File: config.mk
export PLATFORM = ihp-sg13g2
export DESIGN_NAME = input_packer
export DESIGN_NICKNAME = d
export VERILOG_FILES = /design/src/rtl/input_packer.sv
export SDC_FILE = /design/constraint.sdc
export NUM_CORES = 1
export LEC_CHECK = 0
export ABC_CLOCK_PERIOD_IN_PS = 1400
export BUFFER_PORTS_ARGS = -buffer_cell sg13g2_buf_2
export CAP_MARGIN = 20
export CORE_MARGIN = 30
export CORE_UTILIZATION = 42
export CTS_CLUSTER_DIAMETER = 80
export CTS_CLUSTER_SIZE = 7
export DETAILED_ROUTE_END_ITERATION = 8
export PLACE_DENSITY = 0.7
export SLEW_MARGIN = 20
export SYNTH_ARGS = -nofsm -noshare
export SYNTH_HDL_FRONTEND = slang
export SYNTH_SLANG_ARGS = --single-unit
File: constraint.sdc
create_clock -name iCLK -period 1.4 [get_ports iCLK]
set_clock_uncertainty 0.1 [all_clocks]
set_input_delay 0.14 -clock iCLK [delete_from_list [all_inputs] [get_ports iCLK]]
set_output_delay 0.14 -clock iCLK [all_outputs]
set_load 0.03 [all_outputs]
File: src/rtl/input_packer.sv
// Packs NC WF-bit features, one per handshake, into an NC*WF sample vector.
// The vector is presented on a registered valid/ready master port.
module input_packer #(
    parameter int    NC    = 7,
    parameter int    WF    = 5,
    parameter string BURST = "yes"
) (
    input  logic                      iCLK,
    input  logic                      iRST,
    input  logic                      iValid_AM_Elem,
    output logic                      oReady_AM_Elem,
    input  logic [WF-1:0]             iData_AM_Elem,
    input  logic                      iLast_AM_Elem,
    output logic                      oValid_BM_Sample,
    input  logic                      iReady_BM_Sample,
    output logic [NC*WF-1:0]          oData_BM_Sample,
    output logic [$clog2(NC+1)-1:0]   oFill
);

    localparam int            CW       = $clog2(NC + 1);
    localparam logic [CW-1:0] LastLane = CW'(NC - 1);
    localparam bit            BurstEn  = (BURST == "yes");

    logic [CW-1:0]    count_q, count_d;
    logic [NC*WF-1:0] pack_q, pack_d;
    logic [NC*WF-1:0] outData_q, outData_d;
    logic             outValid_q, outValid_d;

    logic             closing;
    logic             elemReady;
    logic             accept;
    logic             drain;
    logic [NC*WF-1:0] nextVec;

    // The closing feature needs room in the output register; earlier lanes never wait on it.
    always_comb begin
        closing = (count_q == LastLane) || iLast_AM_Elem;
        if (closing) begin
            elemReady = BurstEn ? (!outValid_q || iReady_BM_Sample) : !outValid_q;
        end else begin
            elemReady = 1'b1;
        end
        accept = iValid_AM_Elem && elemReady;
        drain  = outValid_q && iReady_BM_Sample;
    end

    always_comb begin
        nextVec = pack_q;
        for (int k = 0; k < NC; k++) begin
            if (CW'(k) == count_q) begin
                nextVec[k*WF +: WF] = iData_AM_Elem;
            end else if ((CW'(k) > count_q) && closing) begin
                nextVec[k*WF +: WF] = '0;
            end
        end
    end

    always_comb begin
        count_d    = count_q;
        pack_d     = pack_q;
        outData_d  = outData_q;
        outValid_d = outValid_q;
        if (drain) begin
            outValid_d = 1'b0;
        end
        // A close in the same cycle as a drain reloads the register, keeping valid high.
        if (accept) begin
            if (closing) begin
                outData_d  = nextVec;
                outValid_d = 1'b1;
                count_d    = '0;
                pack_d     = '0;
            end else begin
                pack_d  = nextVec;
                count_d = count_q + 1'b1;
            end
        end
    end

    always_ff @(posedge iCLK or negedge iRST) begin
        if (!iRST) begin
            count_q    <= '0;
            pack_q     <= '0;
            outData_q  <= '0;
            outValid_q <= 1'b0;
        end else begin
            count_q    <= count_d;
            pack_q     <= pack_d;
            outData_q  <= outData_d;
            outValid_q <= outValid_d;
        end
    end

    assign oReady_AM_Elem   = elemReady;
    assign oValid_BM_Sample = outValid_q;
    assign oData_BM_Sample  = outData_q;
    assign oFill            = count_q;

endmodule

Word-level counts from Yosys, hierarchy flattened
Cells that the tools add are included.

Output and inout bits: 40. Bits in registers: 74. Word-level logic and storage cells: 50.

Equal/unequal tests: 7. Multiplexer cells: 19. $lt $le $gt $ge: 6. Add/sub/neg operators: 1. Reduce and logical (&&, ||, !) cells: 13.

Operators with widths (count): 5-bit two-way mux (13); 35-bit two-way mux (1); 3-bit equality test (first input constant) (3); 3-bit greater-than comparator (first input constant) (3); 1-bit logical AND (8); 2-bit by 3-bit equality test with 1-bit output (first input constant) (2); 2-bit by 3-bit greater-than comparator with 1-bit output (first input constant) (2); 1-bit two-way mux (4); 3-bit by 1-bit adder with 3-bit output (second input constant) (1); 1-bit by 3-bit equality test with 1-bit output (first input constant) (1); 3-bit equality test (second input constant) (1); 1-bit by 3-bit greater-than comparator with 1-bit output (first input constant) (1); 3-bit zero test (1); 3-bit two-way mux (1); 1-bit logical OR (2); 2-bit AND reduction (1); 1-bit zero test (1).

Depth between registers and ports, before layout
Gate-level depths: netlist of run 1.

Depth in word-level cells: 6. Gate-level depth with buffers: 8. Mapped depth without buffers: 4.

Worst setup path after synthesis of run 1
OpenSTA, ideal clock, no wires.

Kind: register to register. Start: reg count_q[1], in the netlist oFill[1]. End: reg outData_q[0], in the netlist oData_BM_Sample[0]. Slack: 0.085 ns. Data arrival time: 1.093 ns. Stages on the path, launching flop included: 8. Data required time: 1.178 ns. Cells stage by stage: dfrbpq_1 > buf_8 > nand3b_1 > buf_4 > a221oi_1 > buf_8 > buf_16 > mux2_1.

Longest elaborated chain between the ends: 5. Elaborated cells between the ends (all ways): 7. Classes of those cells: 1 x eq/ne; 2 x mux; 4 x reduce/logical.

RTL lines: start, declared (RTL line 24) `logic [CW-1:0] count_q, count_d;`; start signal, assigned (RTL line 87) `count_q <= count_d;`; 3-bit equality test (RTL line 37) `closing = (count_q == LastLane) || iLast_AM_Elem;`; 1-bit logical OR (RTL line 37); 1-bit two-way mux (RTL line 38) `if (closing) begin`; 1-bit logical AND (RTL line 43) `accept = iValid_AM_Elem && elemReady;`; 2-bit AND reduction (no line); end signal, assigned (RTL line 89) `outData_q <= outData_d;`; end, declared (RTL line 26) `logic [NC*WF-1:0] outData_q, outData_d;`.

Parallel ways exist; a longest one is shown, timed or not. A chain may end at the register's enable or synchronous reset.

Worst setup path after layout of run 1
Start: in iLast_AM_Elem. End: reg outData_q[33], in the netlist oData_BM_Sample[33].

Longest elaborated chain between the ends: 4. Elaborated cells between the ends (all ways): 7. Classes of those cells: 3 x mux; 4 x reduce/logical.

RTL lines: start, declared (RTL line 13) `input logic iLast_AM_Elem,`; 1-bit logical OR (*) (RTL line 37); 1-bit logical AND / 1-bit two-way mux (equally long branches) (RTL line 52, 38); 5-bit two-way mux / 1-bit logical AND (equally long branches) (RTL line 52, 43); 5-bit two-way mux / 2-bit AND reduction (equally long branches).

Mark *: on every way between the ends. The rest lies on a longest branch, timed or not.

==> results of run 1 <==
==> registers in the layout (all words and copies together), names as in the netlist <==
register	cells
oData_BM_Sample	35
pack_q	35
oFill	3
oValid_BM_Sample	1
==> Yosys cell counts (all sizes together) <==
master	instances
a21o	3
a21oi	35
a221oi	2
a22oi	30
and2	8
buf	26
dfrbpq	74
inv	10
mux2	13
nand2	19
nand2b	7
nand3b	1
nor2	38
nor2b	5
nor3	2
nor4	1
o21ai	74
or2	2
==> area by class of cell <==
class	count	area [um^2]	share of cell area
inverters	10	54.43	0.007282
clock inverters	6	32.66	0.004369
repair buffers	111	1080	0.1444
clock buffers	17	391.9	0.05243
multi-input cells	240	2292	0.3066
flip-flops and latches	74	3625	0.4850
==> how the worst max path moves through the flow <==
| stage | endpoint | depth (start not counted) | start | slack, ns |
|---|---|---|---|---|
| 6_report | oData_BM_Sample[33] | 8 | iLast_AM_Elem | 0.08 |
| 2_1_floorplan | oData_BM_Sample[0] | 7 | oFill[1] | 0.08 |
| 3_5_place_dp | oData_BM_Sample[26] | 7 | iLast_AM_Elem | 0.11 |
| 5_1_grt | oReady_AM_Elem | 4 | oFill[1] | 0.009 |
| 3_3_place_gp | oData_BM_Sample[3] | 7 | oFill[0] | 0.16 |
| 4_1_cts | oData_BM_Sample[26] | 8 | iLast_AM_Elem | 0.07 |
==> where the power goes <==
part | internal, mW | switching (mW)
combinational | 0.509 | 0.911
sequential | 3.39 | 0.127
clock | 0.874 | 0.551
total | 4.77 | 1.59
==> worst max-delay path: stages <==
cell and delay (ns):
dlygate4sd3_1 0.35, buf_2 0.12, inv_1 0.11, a221oi_1 0.21, buf_2 0.19, buf_1 0.19
nor2_1 0.07, a21oi_1 0.07
==> cells by family (layout without fill, tap and decap cells) <==
family,after synthesis,count (layout),synth area share
AOI/OAI and AO/OA,144,144,0.2170
and+or+nand+nor,83,83,0.1052
muxes,13,13,0.03705
DFF,74,74,0.5695
buffers and inverters,36,144,0.07126
==> stage by stage <==
| stage | util | instance area [um^2] | cells | setup WS, ns |
|---|---|---|---|---|
| after floorplan | - | 6367 | 350 | 0.08455 |
| after global placement | 0.4628 | 6878 | 424 | 0.1636 |
| after detailed placement | 0.4628 | 6878 | 424 | 0.1076 |
| after CTS | 0.5012 | 7450 | 456 | 0.07062 |
| after global routing | 0.5029 | 7475 | 458 | 0.008712 |
| final | 0.5029 | 7475 | 458 | 0.07809 |
==> routing by layer <==
layer,track usage,up-vias
Metal1,-,1503
Metal2,0.1196,1354
Metal3,0.09189,64
Metal4,0,0
Metal5,0,-
==> what timing repair did <==
action	in CTS	in global routing
hold buffers	9	0
setup buffers	0	2
endpoints found under the hold margin	10	0
endpoints found under the setup margin	0	17
gates resized for setup	0	4
==> results.md, run 1 <==
- Status: finished with violations
- Failing checks: max-fanout violations
- Largest net degree at the start of global routing: 17
- Post-synthesis average cell area: 18.19 um^2
- Pre-antenna DRT Iters: 4
- Layout fillers: roughly 860
- Commonest cells after routing, fill and taps aside: o21ai_1, dfrbpq_1, buf_2
- Max_cap viols: 0
- Area contributors post-synth: dfrbpq_1, o21ai_1, a22oi_1
- Hold path endpoint: pack_q[30]
- CP Capture Type: flop
- Final period utilization: 0.9442
- Vias/cell: between 6 and 7
- Post-synthesis register bit count: 74
- WHS Path Cells: 1
- Metal3 wire len: about 6200 um
- Initial antenna violation count: 0
- Io pins: 50
- R2R Path Start: oFill[0]
- Slew @ Worst Pin: about 0.3 ns
- PwrDens: about 850 nW/um^2
- Total die area: ~34000 um^2
- Mapped cell area: 6367 um^2
- CTS Buf Count: 17
- Dominant cell type by area after synthesis: dfrbpq_1
- Worst Hold Class: flop to flop
- RSZ-0062 raised after global routing: false
- Mapped Cells: 350
- Worst-path clk slew: 0.03 ns
- First-pass GRT wire length: ~20000 um
- CTS tree: done
- R2R Setup Slk: roughly 0.12 ns
- Final Hold Slack: approximately 0.19 ns
- Max-slew violation count: 0
- Final setup viols: 0
- Port Buffers: 49
- Syn-to-layout area delta: 17.41%
- Antenna-violating nets left: 0
- Total Power: ~6.4 mW
- WL Metal2: around 6200 um
- Gpl congestion: ~0.51
- Synth top area share: 0.5695
- DR vias: around 2900
- Worst EP arrival: approximately 1.4 ns
- Fin crit period: roughly 1.3 ns
- DRT Wirelength: 12590 um
- Core ar.: between 10000 and 15000 um^2
- Htree depth: 4
- Setup crit start kind: input port
- Library cells used by synthesis: 24
- Vert. Die Dim: 183.1 um
- Vias in the first global route: a little over 3000
- Hpwl dp: between 9000 and 10000 um
- Worst Path Required: between 1.5 and 2 ns
- Kind of critical path: input port to flop
- Setup tns final: 0 ns
- Antenna diodes: 0
- Max VDD drop: 14.33 mV
- Max-fanout violation count: 1
- GRT overflow: 0
- Iteration-0 DRC count of the detailed router: about 110
- Ys Warns: 1
- Post-route DRC: 0
- GRT Total Usage: 0.05219
- Metal4 wire length: 234 um
- # nets final: ~460
- Die width: between 150 and 200 um
- Top sig layer: Metal4
- Drt wl/cell: between 20 and 30 um
- Post-synthesis sequential area ratio: 0.5695
- Crit-path max FO: 8
- Final Hold Viols: 0
- Clock tree buffer depth: 2
- Syn Nets: 360
- Initial Util: 0.4283
- Tap cells: 0
- RR Endpoint: pack_q[2]
- Proportion of layout cells with a drive suffix above 1: 0.1987
- Max Freq: ~0.76 GHz
- CTS Sinks: 74
- Clk Latency, worst-skew pair: about 0.34 ns
- R2R depth: 7
- Min-delay src: pack_q[30]
- Root Buffer: buf_4
- Max-slew headroom: 0.8774
- Row count: 32
- Leak: 505.5 nW
Note: power is estimated with default switching activity, not from simulation.
==> inputs of run 2 (changes only) <==
--- a/config.mk
+++ b/config.mk
@@ -13,7 +13,6 @@
 export CTS_CLUSTER_DIAMETER = 80
 export CTS_CLUSTER_SIZE = 7
 export DETAILED_ROUTE_END_ITERATION = 8
-export PLACE_DENSITY = 0.7
 export SLEW_MARGIN = 20
 export SYNTH_ARGS = -nofsm -noshare
 export SYNTH_HDL_FRONTEND = slang
==> results.md, run 2 (synthesis gave the netlist of run 1 again) <==
- Status: finished with violations
- Failing checks: max-fanout violations
- Fin cells: 462 (+0.87%)
- R2R Setup Slk: 0.10 ns (-0.02 ns)
- Worst Hold Class: input port to flop
- Pre-antenna DRT Iters: 4 (unchanged)
- Port Buffers: 49 (unchanged)
- Initial Util: 0.4283 (unchanged)
- Combinational power share: 0.224 (about the same)
- Final Hold Viols: 0 (unchanged)
- CTS Sinks: 74 (unchanged)
- Clk Latency, worst-skew pair: 0.34 ns (about the same)
- Final setup viols: 0 (unchanged)
- RR Endpoint: oData_BM_Sample[4]
- Post-route DRC: 0 (unchanged)
- Vias/cell: 6.448 (+1.1%)
- Initial antenna violation count: 0 (unchanged)
- Gpl congestion: 0.5052 (-0.77%)
- Sequence of cells on the critical path: nand3b_1 > a221oi_1 > buf_2 > buf_4 > buf_1 > mux2_1
- Syn-to-layout area delta: 17.87%
- Register area: 3629 um^2 (+0.10%)
- RSZ-0062 raised after global routing: false
- R2R Path Start: oFill[1]
- Top delay family on crit path: buffers and inverters
- Worst Path Required: 1.52 ns (about the same)
- Largest net degree at the start of global routing: 17 (unchanged)
- Max-fanout violation count: 1 (unchanged)
- CTS Buf Count: 17 (unchanged)
- Die width: 183.1 um (unchanged)
- Antenna-violating nets left: 0 (unchanged)
- Leak: 502.4 nW (-0.60%)
- Clock power share: 0.225 (about the same)
- Iteration-0 DRC count of the detailed router: 168 (+50%)
- Hold path endpoint: oFill[2]
- First-pass GRT wire length: 20020 um (+1.3%)
- GRT overflow: 0 (unchanged)
- Setup tns final: 0 ns (unchanged)
- GRT Total Usage: 0.05274 (+0.0005518)
- Max VDD drop: 7.737 mV (-46%)
- Metal4 Usage GRT: 0.0003959 (+0.0003959)
- Area of the multi-input gates: 2288 um^2 (-0.16%)
- Max-slew violation count: 0 (unchanged)
- WHS Path Cells: 3 (+2)
- Final period utilization: 0.9264 (-0.01784)
- Io pins: 50 (unchanged)
- NetSw: 1.612 mW (+1.4%)
- Vias in the first global route: 3047 (-0.78%)
- Worst-path clk slew: 0.04 ns (about the same)
- Vert. Die Dim: 183.1 um (unchanged)
- Core ar.: 14860 um^2 (unchanged)
- R2R depth: 6 (-1)
- Dpl cells: 430 (+1.4%)
- Net Sw Frac: 0.2519 (+0.002133)
- Tap cells: 0 (unchanged)
- Htree depth: 4 (unchanged)
- Drt wl/cell: 27.68 um (+0.67%)
- Clock tree buffer depth: 2 (unchanged)
- PwrDens: 852.7 nW/um^2 (+0.15%)
- Final Hold Slack: 0.07681 ns (-0.1127 ns)
- Max Freq: 0.7711 GHz (+1.9%)
- Setup crit start kind: flop
- Root Buffer: buf_4
- Crit-path max FO: 8 (unchanged)
- Pint: 4.786 mW (+0.25%)
- CP bufs+invs: 3 (-2)
- Slew @ Worst Pin: 0.3103 ns (+0.002771 ns)
- CTS tree: done
- Max_cap viols: 0 (unchanged)
- CP Capture Type: flop
- Min-delay src: iLast_AM_Elem
- Commonest non-fill, non-tap cell in the layout: o21ai_1
- GR peak layer: Metal2
- Proportion of layout cells with a drive suffix above 1: 0.1926 (-0.006049)
- Metal2 Use GR: 0.1190 (-0.0005279)
- Total die area: 33530 um^2 (unchanged)
- Max-slew headroom: 0.8763 (-0.001105)
- # nets final: 468 (+0.86%)
- Worst EP arrival: 1.41 ns (-0.03 ns)
- Hpwl dp: 9483 um (-0.23%)
- Antenna diodes: 0 (unchanged)
- CP max-delay cell: dfrbpq_2
- DR vias: 2979 (+2.0%)
- Share of power burned in registers: 0.551 (-0.002)
- Fin crit period: 1.297 ns (-0.02498 ns)
- Metal3 global-route usage: 0.09396 (+0.002063)
- Layout fillers: 856 (-0.58%)
- DRT Wirelength: 12790 um (+1.5%)
- Kind of critical path: flop to flop
- Crit-path max cell delay: 0.20 ns (-0.15 ns)
- Row count: 32 (unchanged)
- Commonest cells after routing, fill and taps aside: o21ai_1, dfrbpq_1, buf_2
run 2: cell count changes in the layout (fill, tap and decap cells not counted), sizes merged:
cell         before  now
buf             119  124
dlygate4sd3       9    8
run 2: worst max-delay path by stage:
| stage | to | startpoint | cells past startpoint |
|---|---|---|---|
| 6_report | oData_BM_Sample[4] | oFill[1] | 6 |
| 5_1_grt | oFill[0] | oFill[0] | 3 |
| 4_1_cts | oData_BM_Sample[4] | oFill[2] | 6 |
| 3_5_place_dp | oData_BM_Sample[4] | oFill[2] | 5 |
| 3_3_place_gp | oData_BM_Sample[2] | oFill[2] | 5 |
| 2_1_floorplan | oData_BM_Sample[0] | oFill[1] | 7 |
run 2: layout make-up:
| class | count | area share |
|---|---|---|
| clock buffers | 17 | 0.05222 |
| inverters | 10 | 0.007253 |
| repair buffers | 115 | 0.1477 |
| multi-input cells | 240 | 0.3049 |
| clock inverters | 6 | 0.004352 |
| flip-flops and latches | 74 | 0.4836 |
run 2: worst reg2reg max path, stage delays in order (launching register included):
cell      delay, ns
dfrbpq_2       0.20
nand3b_1       0.14
a221oi_1       0.15
buf_2          0.13
buf_4          0.12
buf_1          0.15
mux2_1         0.19
run 2: metrics by stage:
| step | worst slack (ns) | instance area [um^2] | utilization | power (mW) |
|---|---|---|---|---|
| 2_1_floorplan | 0.08455 | 6367 | - | 4.484 |
| 3_3_place_gp | 0.03818 | 6922 | 0.4657 | 4.961 |
| 3_5_place_dp | 0.003129 | 6922 | 0.4657 | 4.986 |
| 4_1_cts | 0.04792 | 7486 | 0.5037 | 6.450 |
| 5_1_grt | 0.004950 | 7504 | 0.5049 | 6.687 |
| 6_report | 0.1031 | 7504 | 0.5049 | 6.399 |
run 2: per-layer routing:
metal	vias to the layer above	wire length, um
Metal1	1515	-
Metal2	1394	6171
Metal3	70	6314
Metal4	0	301
Metal5	-	0
run 2: power groups by stage:
| stage | sequential (mW) | combinational [mW] | clock [mW] |
|---|---|---|---|
| floorplan | 3.81 | 0.670 | 0 |
| global placement | 3.54 | 1.42 | 0 |
| detailed placement | 3.55 | 1.43 | 0 |
| CTS | 3.53 | 1.46 | 1.47 |
| global route | 3.56 | 1.58 | 1.55 |
| finish | 3.53 | 1.43 | 1.44 |
run 2: repair_timing:
action | 4_1_cts | 5_1_grt
resized for setup | 0 | 6
setup endpoints to repair | 5 | 21
setup buffers | 1 | 0
pin swaps | 1 | 2
endpoints found under the hold margin | 10 | 0
hold buffers | 8 | 0
==> inputs of run 3 (changes only) <==
--- a/config.mk
+++ b/config.mk
@@ -5,14 +5,14 @@
 export SDC_FILE = /design/constraint.sdc
 export NUM_CORES = 1
 export LEC_CHECK = 0
-export ABC_CLOCK_PERIOD_IN_PS = 1400
+export ABC_CLOCK_PERIOD_IN_PS = 1200
 export BUFFER_PORTS_ARGS = -buffer_cell sg13g2_buf_2
 export CAP_MARGIN = 20
 export CORE_MARGIN = 30
 export CORE_UTILIZATION = 42
 export CTS_CLUSTER_DIAMETER = 80
-export CTS_CLUSTER_SIZE = 7
 export DETAILED_ROUTE_END_ITERATION = 8
+export PLACE_DENSITY = 0.67
 export SLEW_MARGIN = 20
 export SYNTH_ARGS = -nofsm -noshare
 export SYNTH_HDL_FRONTEND = slang
==> constraint.sdc (replaced) <==
create_clock -name iCLK -period 1.2 [get_ports iCLK]
set_clock_uncertainty 0.1 [all_clocks]
set_input_delay 0.12 -clock iCLK [delete_from_list [all_inputs] [get_ports iCLK]]
set_output_delay 0.12 -clock iCLK [all_outputs]
set_load 0.03 [all_outputs]
==> results.md, run 3 (synthesis gave the netlist of run 1 again) <==
- Status: finished with violations
- Failing checks: max-fanout violations, negative setup slack
- Critical path endpoint: oData_BM_Sample[3]
- Gpl congestion: 0.5030 (-0.44%)
- Final setup margin: -0.07239 ns (-0.1755 ns)
- Sequence of cells on the critical path: nand3b_1 > a221oi_1 > buf_4 > buf_16 > mux2_1
- Tap cells: 0 (unchanged)
- Post-route DRC: 0 (unchanged)
- Total die area: 33530 um^2 (unchanged)
- Final setup viols: 40 (+40)
- Antenna diodes: 0 (unchanged)
- GRT Total Usage: 0.05309 (+0.0003485)
- R2R Setup Slk: -0.07 ns (-0.18 ns)
- CP Capture Type: flop
- Commonest non-fill, non-tap cell in the layout: o21ai_1
- Vert. Die Dim: 183.1 um (unchanged)
- Worst Hold Class: input port to flop
- Clock tree buffer depth: 2 (unchanged)
- Root Buffer: buf_4
- Largest net degree at the start of global routing: 17 (unchanged)
- Fin crit period: 1.272 ns (-0.02454 ns)
- Setup crit start kind: flop
- Leak: 475.0 nW (-5.5%)
- Metal4 wire length: 425 um (+41%)
- Proportion of layout cells with a drive suffix above 1: 0.2851 (+0.09250)
- Port Buffers: 49 (unchanged)
- Initial antenna violation count: 0 (unchanged)
- Clock power share: 0.231 (+0.006)
- CTS Buf Count: 17 (unchanged)
- Crit-path max FO: 8 (unchanged)
- Combinational power share: 0.243 (+0.019)
- Hpwl dp: 9745 um (+2.8%)
- Metal3 wire len: 6126 um (-3.0%)
- Max_cap viols: 0 (unchanged)
- # nets final: 495 (+5.8%)
- Vias in the first global route: 3114 (+2.2%)
- CP max-delay cell: a221oi_1
- Layout fillers: 800 (-6.5%)
- Initial Util: 0.4283 (unchanged)
- Htree depth: 4 (unchanged)
- Drt wl/cell: 27.30 um (-1.4%)
- CP Launch Point: oFill[0]
- Max Freq: 0.7859 GHz (+1.9%)
- Crit-path max cell delay: 0.24 ns (+0.04 ns)
- Pre-antenna DRT Iters: 4 (unchanged)
- Worst-path clk slew: 0.03 ns (about the same)
- Antenna-violating nets left: 0 (unchanged)
- Share of power burned in registers: 0.526 (-0.025)
- GRT overflow: 0 (unchanged)
- Final core occ: 0.5570 (+0.05212)
- Clk Latency, worst-skew pair: 0.34 ns (about the same)
- Io pins: 50 (unchanged)
- Max-slew violation count: 0 (unchanged)
- Register area: 3629 um^2 (unchanged)
- Iteration-0 DRC count of the detailed router: 159 (-5.4%)
- Row count: 32 (unchanged)
- CTS tree: done
- First-pass GRT wire length: 20200 um (+0.86%)
- Vias/cell: 6.157 (-4.5%)
- Final Hold Viols: 0 (unchanged)
- Max VDD drop: 13.26 mV (+71%)
- RSZ-0062 raised after global routing: true
- DRT Wirelength: 13590 um (+6.3%)
- Area of the multi-input gates: 2402 um^2 (+5.0%)
- PwrDens: 943.6 nW/um^2 (+11%)
- Max-fanout violation count: 1 (unchanged)
- Die width: 183.1 um (unchanged)
- Core ar.: 14860 um^2 (unchanged)
- R2R Path Start: oFill[0]
- Pint: 5.821 mW (+22%)
- Final Hold Slack: 0.08166 ns (+0.004855 ns)
- Place WS: -0.05814 ns (-0.06127 ns)
- RR Endpoint: oData_BM_Sample[3]
- NetSw: 1.991 mW (+24%)
- Net Sw Frac: 0.2549 (+0.002980)
- R2R depth: 5 (-1)
- Worst Path Required: 1.32 ns (-0.20 ns)
- Final period utilization: 1.060 (+0.1339)
- DR vias: 3066 (+2.9%)
- Kind of critical path: flop to flop
- Slew @ Worst Pin: 0.2368 ns (-0.07351 ns)
- Max-slew headroom: 0.9056 (+0.02932)
- Worst EP arrival: 1.39 ns (-0.02 ns)
- WL Metal2: 7041 um (+14%)
- Commonest cells after routing, fill and taps aside: o21ai_1, dfrbpq_1, buf_2
- Syn-to-layout area delta: 30.04%
- CTS Sinks: 74 (unchanged)
[run 3: changes by cell type in the layout (fill, tap and decap cells not counted), sizes merged]
cell	previous run	this run
buf	124	159
dlygate4sd3	8	9
[run 3: how the worst min path moves through the flow]
stage | cells past startpoint | startpoint | end
final | 5 | iLast_AM_Elem | oFill[2]
after global routing | 5 | iLast_AM_Elem | oFill[2]
after CTS | 5 | iLast_AM_Elem | oFill[2]
after detailed placement | 1 | pack_q[34] | pack_q[34]
after global placement | 2 | pack_q[28] | pack_q[28]
after floorplan | 0 | iRST | oData_BM_Sample[0]
[run 3: per-stage QoR]
stage	TNS (ns)	area [um^2]	std cells	total power, mW
final	-1.073	8279	498	7.812
after global routing	-4.437	8279	498	8.125
after CTS	-0.07538	7795	493	7.704
after detailed placement	-0.3588	7049	446	5.854
after global placement	0	7049	446	5.813
after floorplan	-0.3801	6370	350	5.234
[run 3: metal layers]
metal   share of wire  GRT usage  vias up
Metal3           0.45    0.09127       62
Metal1              -          -     1586
Metal5              0          0        -
Metal4          0.031          0        0
Metal2           0.52     0.1245     1418
[run 3: what timing repair did]
| item | in CTS | in global routing |
|---|---|---|
| hold buffers | 9 | 0 |
| cloned | 0 | 0 |
| setup endpoints to repair | 26 | 73 |
| setup buffers | 6 | 6 |
| endpoints found under the hold margin | 8 | 0 |
| pin swaps | 2 | 9 |
| resized for setup | 15 | 62 |
[run 3: power by group through the flow]
stage / sequential [mW] / combinational (mW) / clock [mW]
after global placement: 4.13 / 1.68 / 0
after global routing: 4.15 / 2.06 / 1.92
after CTS: 4.11 / 1.77 / 1.82
after detailed placement: 4.14 / 1.72 / 0
final: 4.11 / 1.90 / 1.80
after floorplan: 4.45 / 0.782 / 0
[run 3: worst max-delay path: cells and delay by family (launching register included)]
| kind | cells | cell delay, ns |
|---|---|---|
| buffers and inverters | 2 | 0.32 |
| AOI/OAI and AO/OA | 1 | 0.24 |
| DFF | 1 | 0.18 |
| and+or+nand+nor | 1 | 0.16 |
| muxes | 1 | 0.15 |
[run 3: cell type report]
cell class              count  area share
clock buffers              26     0.05523
clock inverters             6    0.003945
inverters                  10    0.006794
multi-input cells         240      0.2902
flip-flops and latches     74      0.4383
repair buffers            142      0.2056
